$ cat config.mk
export PLATFORM = ihp-sg13g2
export DESIGN_NAME = control_ventana_lecturas
export DESIGN_NICKNAME = d
export VERILOG_FILES = /design/src/rtl/control_ventana_lecturas.sv
export SDC_FILE = /design/constraint.sdc
export NUM_CORES = 1
export LEC_CHECK = 0
export ABC_AREA = 1
export BUFFER_PORTS_ARGS = -buffer_cell sg13g2_buf_4
export CORE_MARGIN = 22
export CORE_UTILIZATION = 26
export DETAILED_ROUTE_END_ITERATION = 8
export GPL_TIMING_DRIVEN = 0
export PLACE_DENSITY_LB_ADDON = 0.15
export SETUP_SLACK_MARGIN = 0.1
export SLEW_MARGIN = 20
export SYNTH_ARGS = -nofsm -noshare
export SYNTH_HDL_FRONTEND = slang
export SYNTH_SLANG_ARGS = --single-unit
$ cat constraint.sdc
create_clock -name clk -period 2.2 [get_ports clk]
set_clock_uncertainty 0.15 [all_clocks]
set_input_delay 0 -clock clk [delete_from_list [all_inputs] [get_ports clk]]
set_output_delay 0 -clock clk [all_outputs]
set_load 0.01 [all_outputs]
$ cat src/rtl/control_ventana_lecturas.sv
// ============================================================================
// Module  : control_ventana_lecturas
// Purpose : Register-programmed sequencer that emits a window of memory reads.
// Rev     : 1.0
// ============================================================================
`default_nettype none

module control_ventana_lecturas #(
  parameter int BITS_BUS_DATOS_INSTR     = 24,
  parameter int BITS_BUS_DIRECCION_INSTR = 8,
  parameter int BITS_DIRECCION_MEM       = 10,
  parameter int BITS_BUFFERS             = 3
) (
  input  logic                                clk,
  input  logic                                reset,
  input  logic [BITS_BUS_DIRECCION_INSTR-1:0] direccion_registros,
  input  logic [BITS_BUS_DATOS_INSTR-1:0]     datos_registros,
  input  logic                                habilitacion_registros,
  input  logic                                lectura_registros,
  output logic [BITS_BUS_DATOS_INSTR-1:0]     datos_lectura,
  output logic [BITS_DIRECCION_MEM-1:0]       mem_direccion,
  output logic                                mem_solicitud,
  input  logic                                mem_listo,
  output logic                                ocupado,
  output logic                                fin,
  output logic [BITS_DIRECCION_MEM-1:0]       direccion_mem_inicio_imagen,
  output logic [BITS_BUS_DATOS_INSTR-1:0]     cantidad_lecturas_mem,
  output logic [BITS_BUFFERS-1:0]             cantidad_buffers_internos
);

  localparam logic [2:0] DIR_INICIO   = 3'd0;
  localparam logic [2:0] DIR_CANTIDAD = 3'd1;
  localparam logic [2:0] DIR_BUFFERS  = 3'd2;
  localparam logic [2:0] DIR_CONTROL  = 3'd3;
  localparam logic [2:0] DIR_ESTADO   = 3'd4;
  localparam logic [2:0] DIR_LECTURAS = 3'd5;

  localparam logic [BITS_DIRECCION_MEM-1:0]   UNO_MEM   = 1;
  localparam logic [BITS_BUS_DATOS_INSTR-1:0] UNO_DATOS = 1;

  typedef enum logic [1:0] {
    IDLE   = 2'd0,
    EMITIR = 2'd1,
    FIN    = 2'd2
  } estado_t;

  estado_t                         estado_q, estado_d;
  logic [BITS_DIRECCION_MEM-1:0]   inicio_q, inicio_d;
  logic [BITS_BUS_DATOS_INSTR-1:0] cantidad_q, cantidad_d;
  logic [BITS_BUFFERS-1:0]         buffers_q, buffers_d;
  logic [BITS_DIRECCION_MEM-1:0]   direccion_q, direccion_d;
  logic [BITS_BUS_DATOS_INSTR-1:0] lecturas_q, lecturas_d;
  logic                            hecho_q, hecho_d;
  logic                            error_q, error_d;
  logic                            abortado_q, abortado_d;
  logic [BITS_BUS_DATOS_INSTR-1:0] datos_lectura_q, datos_lectura_d;

  logic [2:0]                      w_sel;
  logic                            w_ocupado;
  logic                            w_escribe_cfg;
  logic                            w_arranque;
  logic                            w_aborto;
  logic                            w_config_valida;
  logic [BITS_BUS_DATOS_INSTR-1:0] w_lecturas_inc;
  logic [BITS_BUS_DATOS_INSTR-1:0] w_mux_lectura;
  logic                            w_unused_dir;

  assign w_sel           = direccion_registros[2:0];
  assign w_unused_dir    = ^direccion_registros[BITS_BUS_DIRECCION_INSTR-1:3];
  assign w_ocupado       = (estado_q != IDLE);
  assign w_escribe_cfg   = habilitacion_registros && !w_ocupado;
  assign w_arranque      = habilitacion_registros && (w_sel == DIR_CONTROL) && datos_registros[0];
  assign w_aborto        = habilitacion_registros && (w_sel == DIR_CONTROL) && datos_registros[1];
  assign w_config_valida = (cantidad_q != '0) && (buffers_q != '0);
  assign w_lecturas_inc  = lecturas_q + UNO_DATOS;

  always_ff @(posedge clk or posedge reset) begin
    if (reset) begin
      estado_q        <= IDLE;
      inicio_q        <= '0;
      cantidad_q      <= '0;
      buffers_q       <= '0;
      direccion_q     <= '0;
      lecturas_q      <= '0;
      hecho_q         <= 1'b0;
      error_q         <= 1'b0;
      abortado_q      <= 1'b0;
      datos_lectura_q <= '0;
    end else begin
      estado_q        <= estado_d;
      inicio_q        <= inicio_d;
      cantidad_q      <= cantidad_d;
      buffers_q       <= buffers_d;
      direccion_q     <= direccion_d;
      lecturas_q      <= lecturas_d;
      hecho_q         <= hecho_d;
      error_q         <= error_d;
      abortado_q      <= abortado_d;
      datos_lectura_q <= datos_lectura_d;
    end
  end

  // Sticky-bit clears are applied first so any set event later in this block wins.
  always_comb begin
    estado_d    = estado_q;
    inicio_d    = inicio_q;
    cantidad_d  = cantidad_q;
    buffers_d   = buffers_q;
    direccion_d = direccion_q;
    lecturas_d  = lecturas_q;
    hecho_d     = hecho_q;
    error_d     = error_q;
    abortado_d  = abortado_q;

    if (w_escribe_cfg) begin
      case (w_sel)
        DIR_INICIO:   inicio_d   = datos_registros[BITS_DIRECCION_MEM-1:0];
        DIR_CANTIDAD: cantidad_d = datos_registros;
        DIR_BUFFERS:  buffers_d  = datos_registros[BITS_BUFFERS-1:0];
        default:      ;
      endcase
    end

    if (habilitacion_registros && (w_sel == DIR_ESTADO)) begin
      if (datos_registros[1]) hecho_d    = 1'b0;
      if (datos_registros[2]) error_d    = 1'b0;
      if (datos_registros[3]) abortado_d = 1'b0;
    end

    case (estado_q)
      IDLE: begin
        if (w_arranque) begin
          if (w_config_valida) begin
            estado_d    = EMITIR;
            direccion_d = inicio_q;
            lecturas_d  = '0;
            hecho_d     = 1'b0;
            abortado_d  = 1'b0;
          end else begin
            error_d = 1'b1;
          end
        end
      end
      EMITIR: begin
        if (mem_listo) begin
          direccion_d = direccion_q + UNO_MEM;
          lecturas_d  = w_lecturas_inc;
        end
        if (w_aborto) begin
          estado_d   = IDLE;
          abortado_d = 1'b1;
        end else if (mem_listo && (w_lecturas_inc == cantidad_q)) begin
          estado_d = FIN;
        end
      end
      FIN: begin
        hecho_d  = 1'b1;
        estado_d = IDLE;
      end
      default: estado_d = IDLE;
    endcase
  end

  always_comb begin
    w_mux_lectura = '0;
    case (w_sel)
      DIR_INICIO:   w_mux_lectura[BITS_DIRECCION_MEM-1:0] = inicio_q;
      DIR_CANTIDAD: w_mux_lectura = cantidad_q;
      DIR_BUFFERS:  w_mux_lectura[BITS_BUFFERS-1:0] = buffers_q;
      DIR_ESTADO:   w_mux_lectura[3:0] = {abortado_q, error_q, hecho_q, w_ocupado};
      DIR_LECTURAS: w_mux_lectura = lecturas_q;
      default:      w_mux_lectura = '0;
    endcase
    datos_lectura_d = lectura_registros ? w_mux_lectura : datos_lectura_q;
  end

  assign datos_lectura               = datos_lectura_q;
  assign mem_direccion               = direccion_q;
  assign mem_solicitud               = (estado_q == EMITIR);
  assign ocupado                     = w_ocupado;
  assign fin                         = (estado_q == FIN);
  assign direccion_mem_inicio_imagen = inicio_q;
  assign cantidad_lecturas_mem       = cantidad_q;
  assign cantidad_buffers_internos   = buffers_q;

endmodule

`default_nettype wire

* After elaboration in Yosys (flattened, before gate mapping)
Index checks and enable logic that the tools add are counted.
Widths: inputs -> output; s select.
** Storage, ports and cells
- Memories :: 0
- Register bits :: 100
- Logic and storage cells :: 76
- Memory bits (writable) :: 0
- Bits in read-only memories :: 0
- Bits of input ports :: 37
- Bits in latches :: 0
** Operators by class
- Divide/modulo/power cells :: 0
- Multipliers :: 0
- Shift-type cells :: 0
- Reduce and logical (&&, ||, !) cells :: 19
- Add/subtract/negate cells :: 2
- Magnitude comparators :: 0
- Muxes and demuxes :: 33
- Bitwise gates (word level) :: 0
- Equality and inequality tests :: 12
** Operator list (number)
- $mux 24 :: 3
- $pmux 24 s2 :: 1
- $mux 10 :: 3
- $pmux 14 s2 :: 1
- $add 24x1->24 const B :: 1
- $eq 24x24->1 :: 1
- $reduce_bool 24->1 :: 1
- $pmux 10 s2 :: 1
- $pmux 6 s3 :: 1
- $pmux 3 s5 :: 1
- $mux 1 :: 14
- $add 10x1->10 const B :: 1
- $mux 2 :: 4
- $logic_and 1x1->1 :: 7
- $eq 3x2->1 const B :: 2
- $eq 3x3->1 const B :: 2
- $reduce_and 2->1 :: 3
- $ne 2x2->1 const B :: 2
- $pmux 1 s2 :: 2
- $pmux 1 s4 :: 1
- $pmux 2 s2 :: 1
- $reduce_and 4->1 :: 1
- $reduce_bool 2->1 :: 2
- $eq 3x1->1 const B :: 1
- other kinds (9) :: 9

* Depth between registers and ports, before layout
Gate-level depths: netlist of the first run.
- Depth in word-level cells :: 6
- Mapped depth :: 21
- Gate-level depth less buffers :: 20

* Worst setup path before layout of the first run
No wires, ideal clock.
- Path type :: register to register
- Start :: reg lecturas_q[0]
- End :: reg estado_q[0]
- Stages on the path, launching flop included :: 18
- Arrival :: 1726 ps
- Setup time :: 119 ps
- Period minus slack after synthesis :: 1995 ps
- Slack :: 205 ps
- Path through :: dfrbpq_1 -> buf_16 -> nand2_2 -> nor3_2 -> nand4_1 -> nor3_2 -> nand3_1 -> nor2_2 -> nand2_2 -> nor2b_2 -> nand3_1 -> nand2b_1 -> nand3_1 -> nand2_2 -> nor2_2 -> nand3_1 -> nand2_1 -> nand2_2
** On the way
- Word-level cells in the longest chain between the ends :: 5
** RTL lines
- start: declaration :: line 52 : logic [BITS_BUS_DATOS_INSTR-1:0] lecturas_q, lecturas_d;
- start signal: assignment :: line 95 : lecturas_q <= lecturas_d;
- $add 24x1->24 :: line 75 : assign w_lecturas_inc = lecturas_q + UNO_DATOS;
- $eq 24x24->1 :: line 152 : end else if (mem_listo && (w_lecturas_inc == cantidad_q)) begin
- $logic_and 1x1->1 :: line 152
- $ne 3x1->1 (no line)
- $reduce_and 3->1 (no line)
- end signal: assignment :: line 90 : estado_q <= estado_d;
- end: declaration :: line 47 : estado_t estado_q, estado_d;
No other way between the ends.
A chain may end at the register's enable or synchronous reset.

* Worst setup path in the final report of the first run
Same ends and word-level chain as after synthesis.

==> results.txt, run 1 <==
----------------------------------------------------
[Logic synthesis]
  Sequential-to-total area share from yosys stat ... 52.1%
  Leading register cell type out of synthesis ... dfrbpq_1
  Yosys warnings ... 1
  Fraction of post-synthesis cell area in the top cell type by area ... 52.1%
  Post-synth top area cell ... dfrbpq_1
  Average size of a mapped cell ... 15.1 um2
  Number of nets produced by synthesis ... 659
  Biggest area contributors in the synthesized netlist ... dfrbpq_1 52%, nand2_1 9.5%, o21ai_1 5.4%
  Distinct cell type count after synthesis ... 29
  Post-synthesis register bit count ... 100
  Mapped Cells ... 622
  Most frequent cell after synthesis ... nand2_1
  Synthesized area ... 9410 um2
  Ranking of synthesized cells by instance count ... 123 x nand2_1, 100 x dfrbpq_1, 80 x inv_1

[Placed design]
  Final weighted congestion of routability-driven global placement ... 0.510
  HPWL reported at the end of detailed placement ... 21500 um
  Port Buf Inserts ... 105
  Post-Place Cell Area ... 11200 um2
  Total placed cells including tap cells ... 767
  Placement Setup Slack ... -0.364 ns

[Power]
  Pwr dens ... 508 nW/um2
  Lkg Pwr ... 1520 nW
  Worst voltage drop across the vdd grid ... 8.69 mV
  Proportion of power drawn by flip-flops and latches ... 51.5%
  Cell internal power dissipation ... 4.92 mW
  Part of the total power dissipated in combinational logic ... 22.9%
  Post-layout power ... 6.57 mW
  Portion of total power attributed to the clock network ... 25.6%
  Net switching power of the design ... 1.65 mW
  Proportion of total power due to net switching ... 25.2%

[Setup path]
  Endpoint kind of the worst setup timing path ... flip-flop
  R2R Path End ... estado_q[0]
  Worst path arrival time ... 2.34 ns
  Crit path from ... lecturas_q[0]
  Launch instance of the worst register-to-register path ... lecturas_q[0]
  Worst Setup Start Kind ... flip-flop
  CP Class ... flip-flop to flip-flop
  Flop2flop setup slack ... -0.11 ns
  Number of cells traversed by the worst register-to-register path ... 23
  Worst-path fanout max ... 2
  Required @ worst endpoint ... 2.23 ns

[Finish]
  Proportion of layout cells with a drive suffix above 1 ... 20.1%
  Count of fill cells added during filler insertion ... 2332
  Register Area ... 4910 um2
  Multi-input logic area ... 3920 um2
  Count of antenna diodes in the layout ... 0
  Final instance area ... 12900 um2
  Syn-to-layout area delta ... 37.4%
  Post-layout net count ... 881
  Non-filler cells in the finished layout ... 854
  Util after Layout ... 36.0%

[Clocking]
  Number of buffers created by CTS ... 17
  TritonCTS clock tree ... built
  Clock-pin transition on the worst setup and hold timing paths ... 0.03 ns
  Insertion delay of the later-clocked pin in the worst-skew pair ... 0.31 ns
  CTS H-tree lvls ... 4
  Maximum buffer depth of the clock tree ... 2
  Clock root buffer master ... buf_8
  Clk sinks ... 100

[Timing]
  Slew HR ... 87.4%
  Final hold slack ... 0.103 ns
  Hold Fails Final Rpt ... 0
  Worst-Margin Slew ... 0.317 ns
  Pins Over Slew Limit ... 0
  Post-route worst setup slack ... -0.105 ns
  Ratio of final minimum period to clock period ... 105%
  Setup-violating endpoint count in the final report ... 2
  Unrepaired setup endpoints after global routing ... yes
  Fin crit period ... 2.31 ns
  Maximum clock frequency ... 434 MHz
  Setup tns final ... -0.190 ns
  Pins over their fanout limit ... 1

[Routing]
  Final routed wire length divided by cell count ... 31.6 um
  DR WL Metal3 ... 12900 um
  Drt initial violations ... 243
  Final Routed Wirelength ... 27000 um
  Detailed-route vias per instance ... 5.89
  Post-detailed-route count of antenna-violating nets ... 0
  Routed wire length on Metal4 ... 418 um
  Via total after detailed routing ... 5032
  First drt pass iteration count ... 4
  Metal2 Routed Length ... 13700 um
  Count of unresolved DRC violations after routing ... 0

[Die]
  Die area ... 54900 um2
  Initial core utilization ... 26.2%
  Rows ... 50
  Number of tap cells inserted ... 0
  Die boundary width ... 234 um
  Die height ... 234 um
  Placeable core region ... 35900 um2
  IO Count ... 111

[Worst hold path]
  Worst Hold End ... cantidad_lecturas_mem[15]
  Start point of the worst hold path ... datos_registros[15]
  Worst Hold Depth ... 4
  HP Class ... primary input to flip-flop

[Status]
  Run status ... finished with violations
  Violations in the final reports ... fanout limit, setup timing

[GRT]
  Pin count of the biggest net entering global routing ... 17
  Residual overflow from global routing ... 0
  Global-route usage over all layers ... 6.59%
  Wire length of the first global-routing pass ... 39600 um
  Number of antenna violations at the first check in global routing ... 0
  Number of global-route vias before repair ... 5269

[Flow run]
  Max Cap Violations ... 0

----------------------------------------------------
==> timing repair <==
item	CTS	global route
endpoints found under the hold margin	58	0
endpoints found under the setup margin	35	36
hold buffers	37	0
pin swaps	15	16
gates resized for setup	17	18
setup buffers	14	7
==> sequential cells by signal, indices dropped and copies added (netlist names), 2 cells and up <==
signal and cells:
cantidad_buffers_internos 3, datos_lectura 24, direccion_mem_inicio_imagen 10, mem_direccion 10, cantidad_lecturas_mem 24, lecturas_q 24, estado_q 2
==> worst max-delay path: stages, from the launching register on <==
cell      delay (ns)
dfrbpq_2        0.20
buf_16          0.07
nand2_2         0.05
nor3_2          0.12
buf_1           0.10
buf_1           0.07
buf_1           0.07
buf_2           0.08
nand2_2         0.06
nand2_2         0.04
nand2_2         0.06
xnor2_1         0.10
nor2_1          0.07
nand2_1         0.08
nor2_2          0.06
nand2_2         0.05
nor2_2          0.05
nand3_1         0.09
nor2b_1         0.08
nand3_1         0.13
nor3_2          0.10
nand3_1         0.17
nand2_1         0.08
nand2_2         0.04
==> logic make-up after synthesis <==
family / count (synthesis) / synth area share, %
compound gates: 142 / 14.7
xor+xnor: 20 / 3.09
buf+inv: 106 / 7.04
flops: 100 / 52.1
mux: 9 / 1.74
simple gates: 245 / 21.4
==> worst max-delay path by stage <==
| stage | end | slack, ns | depth (start not counted) |
|---|---|---|---|
| 2_1_floorplan | abortado_q | 0.12 | 1 |
| 3_3_place_gp | direccion_mem_inicio_imagen[4] | -0.81 | 2 |
| 3_5_place_dp | mem_direccion[1] | -0.36 | 14 |
| 4_1_cts | estado_q[0] | -0.13 | 17 |
| 5_1_grt | estado_q[0] | -0.25 | 22 |
| 6_report | estado_q[0] | -0.11 | 23 |
==> layout by cell type (no fill, tap or decap), types with 2 or more instances in the layout <==
master         count
nand2_1          114
buf_4            108
dfrbpq_1          93
inv_1             90
buf_1             79
o21ai_1           56
nor2_1            50
a21oi_1           42
a22oi_1           39
dlygate4sd3_1     37
nand2_2           19
buf_16            17
nand3_1           16
xnor2_1           14
nand2b_1          10
mux2_1             9
dfrbpq_2           7
xor2_1             6
nand4_1            5
nor4_1             4
nand3b_1           4
nor3_2             4
nor2_2             4
nor4_2             3
nor3_1             3
a221oi_1           3
buf_2              3
nor2b_1            2
nor2b_2            2
a21o_1             2
and2_1             2
buf_8              2
==> layer usage <==
layer	part of all wire (%)	vias to the layer above	track usage [%]
Metal5	0	-	0
Metal4	1.5	0	0
Metal3	48	101	11.5
Metal2	51	2343	15.3
Metal1	-	2588	-
==> power groups by stage <==
stage	sequential [mW]	combinational, mW	clock, mW
after floorplan	3.33	0.629	0
after global placement	3.40	1.39	0
after detailed placement	3.39	1.43	0
after CTS	3.38	1.51	1.71
after global routing	3.44	1.66	1.79
final	3.38	1.50	1.68
==> final cells by class <==
cell class | instances | share of cell area, %
buffer | 26 | 1.81
clock inverter | 12 | 0.505
multi-input combinational | 416 | 30.3
sequential | 100 | 38.0
inverter | 80 | 3.42
timing repair buffer | 203 | 20.2
clock buffer | 17 | 5.79
Power figures use the tool's default switching activity.
==> run 2: changes to the inputs <==
--- a/config.mk
+++ b/config.mk
@@ -7,7 +7,6 @@
 export LEC_CHECK = 0
 export ABC_AREA = 1
 export BUFFER_PORTS_ARGS = -buffer_cell sg13g2_buf_4
-export CORE_MARGIN = 22
 export CORE_UTILIZATION = 26
 export DETAILED_ROUTE_END_ITERATION = 8
 export GPL_TIMING_DRIVEN = 0
==> run 2 against run 1 <==
Compared with the run above:
- the flow still finishes with violations (fanout limit, setup timing)
- design area down 0.14%
- register-to-register slack better by 0.05 ns
- cell count down 0.23%
- count of clock-buffer cells in the layout unchanged
- combinational power about the same
- power about the same
- maximum frequency up 2.3%
- worst hold slack better by 0.0073 ns
- die area down 7.5%
- critical endpoint unchanged
==> results.txt, run 2 (synthesis gave the netlist of run 1 again) <==
----------------------------------------------------
[Status]
  Run status ... finished with violations
  Violations in the final reports ... fanout limit, setup timing

[Setup path]
  Worst Setup Start Kind ... flip-flop
  Launch instance of the worst register-to-register path ... lecturas_q[1]
  Number of cells traversed by the worst register-to-register path ... 17
  CP Class ... flip-flop to flip-flop
  Critical Path End ... estado_q[0]
  Worst-path fanout max ... 5
  Required @ worst endpoint ... 2.23 ns
  Crit path from ... lecturas_q[1]
  Endpoint kind of the worst setup timing path ... flip-flop
  Worst path arrival time ... 2.28 ns
  Flop2flop setup slack ... -0.05 ns
  R2R Path End ... estado_q[0]

[GRT]
  Residual overflow from global routing ... 0
  Number of global-route vias before repair ... 5237
  Wire length of the first global-routing pass ... 39500 um
  Global-route usage over all layers ... 7.05%
  Number of antenna violations at the first check in global routing ... 0
  Pin count of the biggest net entering global routing ... 17

[Power]
  Lkg Pwr ... 1470 nW
  Worst voltage drop across the vdd grid ... 26.7 mV
  Pwr dens ... 509 nW/um2

[Finish]
  Count of antenna diodes in the layout ... 0
  Commonest non-fill, non-tap cells in the layout ... 117 x nand2_1, 108 x buf_4, 95 x dfrbpq_1
  Final instance area ... 12900 um2
  Count of fill cells added during filler insertion ... 2250
  Proportion of layout cells with a drive suffix above 1 ... 20.1%
  Post-layout net count ... 879
  Most common cell after layout, fill and taps aside ... nand2_1
  Syn-to-layout area delta ... 37.2%

[Clocking]
  CTS H-tree lvls ... 4
  Maximum buffer depth of the clock tree ... 2
  Clock root buffer master ... buf_8
  Insertion delay of the later-clocked pin in the worst-skew pair ... 0.31 ns
  TritonCTS clock tree ... built
  Number of buffers created by CTS ... 17
  Clk sinks ... 100
  Clock-pin transition on the worst setup and hold timing paths ... 0.03 ns

[Timing]
  Pins Over Slew Limit ... 0
  Fin crit period ... 2.25 ns
  Worst-Margin Slew ... 0.275 ns
  Unrepaired setup endpoints after global routing ... yes
  Ratio of final minimum period to clock period ... 102%
  Hold Fails Final Rpt ... 0
  Pins over their fanout limit ... 1
  Setup-violating endpoint count in the final report ... 3
  Slew HR ... 89.0%
  Post-route worst setup slack ... -0.0526 ns
  Maximum clock frequency ... 444 MHz

[Die]
  Number of tap cells inserted ... 0
  Die boundary width ... 225 um
  IO Count ... 111
  Initial core utilization ... 26.8%
  Rows ... 49
  Die height ... 225 um
  Placeable core region ... 35100 um2
  Die area ... 50700 um2

[Worst hold path]
  HP Class ... primary input to flip-flop
  Worst Hold Depth ... 4

[Flow run]
  Max Cap Violations ... 0

[Routing]
  Final Routed Wirelength ... 26900 um
  Final routed wire length divided by cell count ... 31.5 um
  First drt pass iteration count ... 4
  Via total after detailed routing ... 5041
  Routed wire length on Metal4 ... 455 um
  Metal2 Routed Length ... 13700 um
  Post-detailed-route count of antenna-violating nets ... 0
  Detailed-route vias per instance ... 5.92
  Count of unresolved DRC violations after routing ... 0
  DR WL Metal3 ... 12700 um
  Drt initial violations ... 294

[Placed design]
  Post-Place Cell Area ... 11200 um2
  Final weighted congestion of routability-driven global placement ... 0.505
  Placement Setup Slack ... -0.322 ns
  Port Buf Inserts ... 105
  HPWL reported at the end of detailed placement ... 21300 um

----------------------------------------------------
run 2: cell count changes in the layout (fill, tap and decap cells not counted), sizes merged:
| cell | previous run | this run |
|---|---|---|
| buf | 209 | 208 |
| dlygate4sd3 | 37 | 36 |
run 2: repair_timing:
action / 4_1_cts / 5_1_grt
setup endpoints to repair: 35 / 33
hold buffers: 36 / 0
gates resized for setup: 17 / 15
pin swaps: 16 / 12
setup buffers: 19 / 1
hold endpoints to repair: 59 / 0
run 2: layer usage:
metal / share of wire, % / GRT usage (%) / vias to the layer above
Metal1: - / - / 2590
Metal5: 0.033 / 0 / -
Metal4: 1.7 / 0 / 2
Metal3: 47 / 11.9 / 96
Metal2: 51 / 16.8 / 2353
run 2: final cells by class:
cell class	count	area (um2)	area share (%)
clock buffers	17	749	5.80
multi-input cells	416	3930	30.4
repair buffers	201	2580	20.0
inverters	80	441	3.41
plain buffers	26	245	1.90
clock inverters	12	65.3	0.506
flip-flops and latches	100	4910	38.0
run 2: how the worst min path moves through the flow:
stage	start	end	slack (ns)
floorplan	datos_registros[11]	cantidad_lecturas_mem[11]	-0.04
global placement	datos_registros[15]	cantidad_lecturas_mem[15]	0.04
detailed placement	datos_registros[16]	cantidad_lecturas_mem[16]	0.04
CTS	datos_registros[11]	cantidad_lecturas_mem[11]	0.07
global route	datos_registros[16]	cantidad_lecturas_mem[16]	0.05
finish	datos_registros[16]	cantidad_lecturas_mem[16]	0.11
run 2: worst max-delay path, stage by stage (launching register included):
cell	delay (ns)
dfrbpq_1	0.24
nand2_2	0.09
nor3_2	0.11
nand4_1	0.18
nor3_2	0.18
nand3_1	0.15
nor2_2	0.10
buf_2	0.10
nand2_2	0.05
nand2_1	0.07
xnor2_1	0.10
nor2b_2	0.12
nand3_1	0.12
nor3_2	0.10
nand3_1	0.10
buf_4	0.10
nand2_2	0.03
nand2_2	0.04
run 2: power breakdown:
| part | switching [mW] | internal [mW] | total [mW] |
|---|---|---|---|
| clock | 0.585 | 1.11 | 1.69 |
| combinational | 0.720 | 0.790 | 1.51 |
| sequential | 0.348 | 3.03 | 3.37 |
run 2: through the flow:
| stage | setup TNS [ns] | util [%] | instances | power [mW] | hold slack (ns) |
|---|---|---|---|---|---|
| floorplan | 0 | - | 622 | 3.96 | -0.0359 |
| global placement | -77.69 | 31.1 | 727 | 4.78 | 0.0375 |
| detailed placement | -5.74 | 32.0 | 767 | 4.81 | 0.0422 |
| CTS | -0.266 | 36.6 | 851 | 6.61 | 0.0688 |
| global route | -0.659 | 36.8 | 852 | 6.88 | 0.0518 |
| finish | -0.127 | 36.8 | 852 | 6.58 | 0.111 |
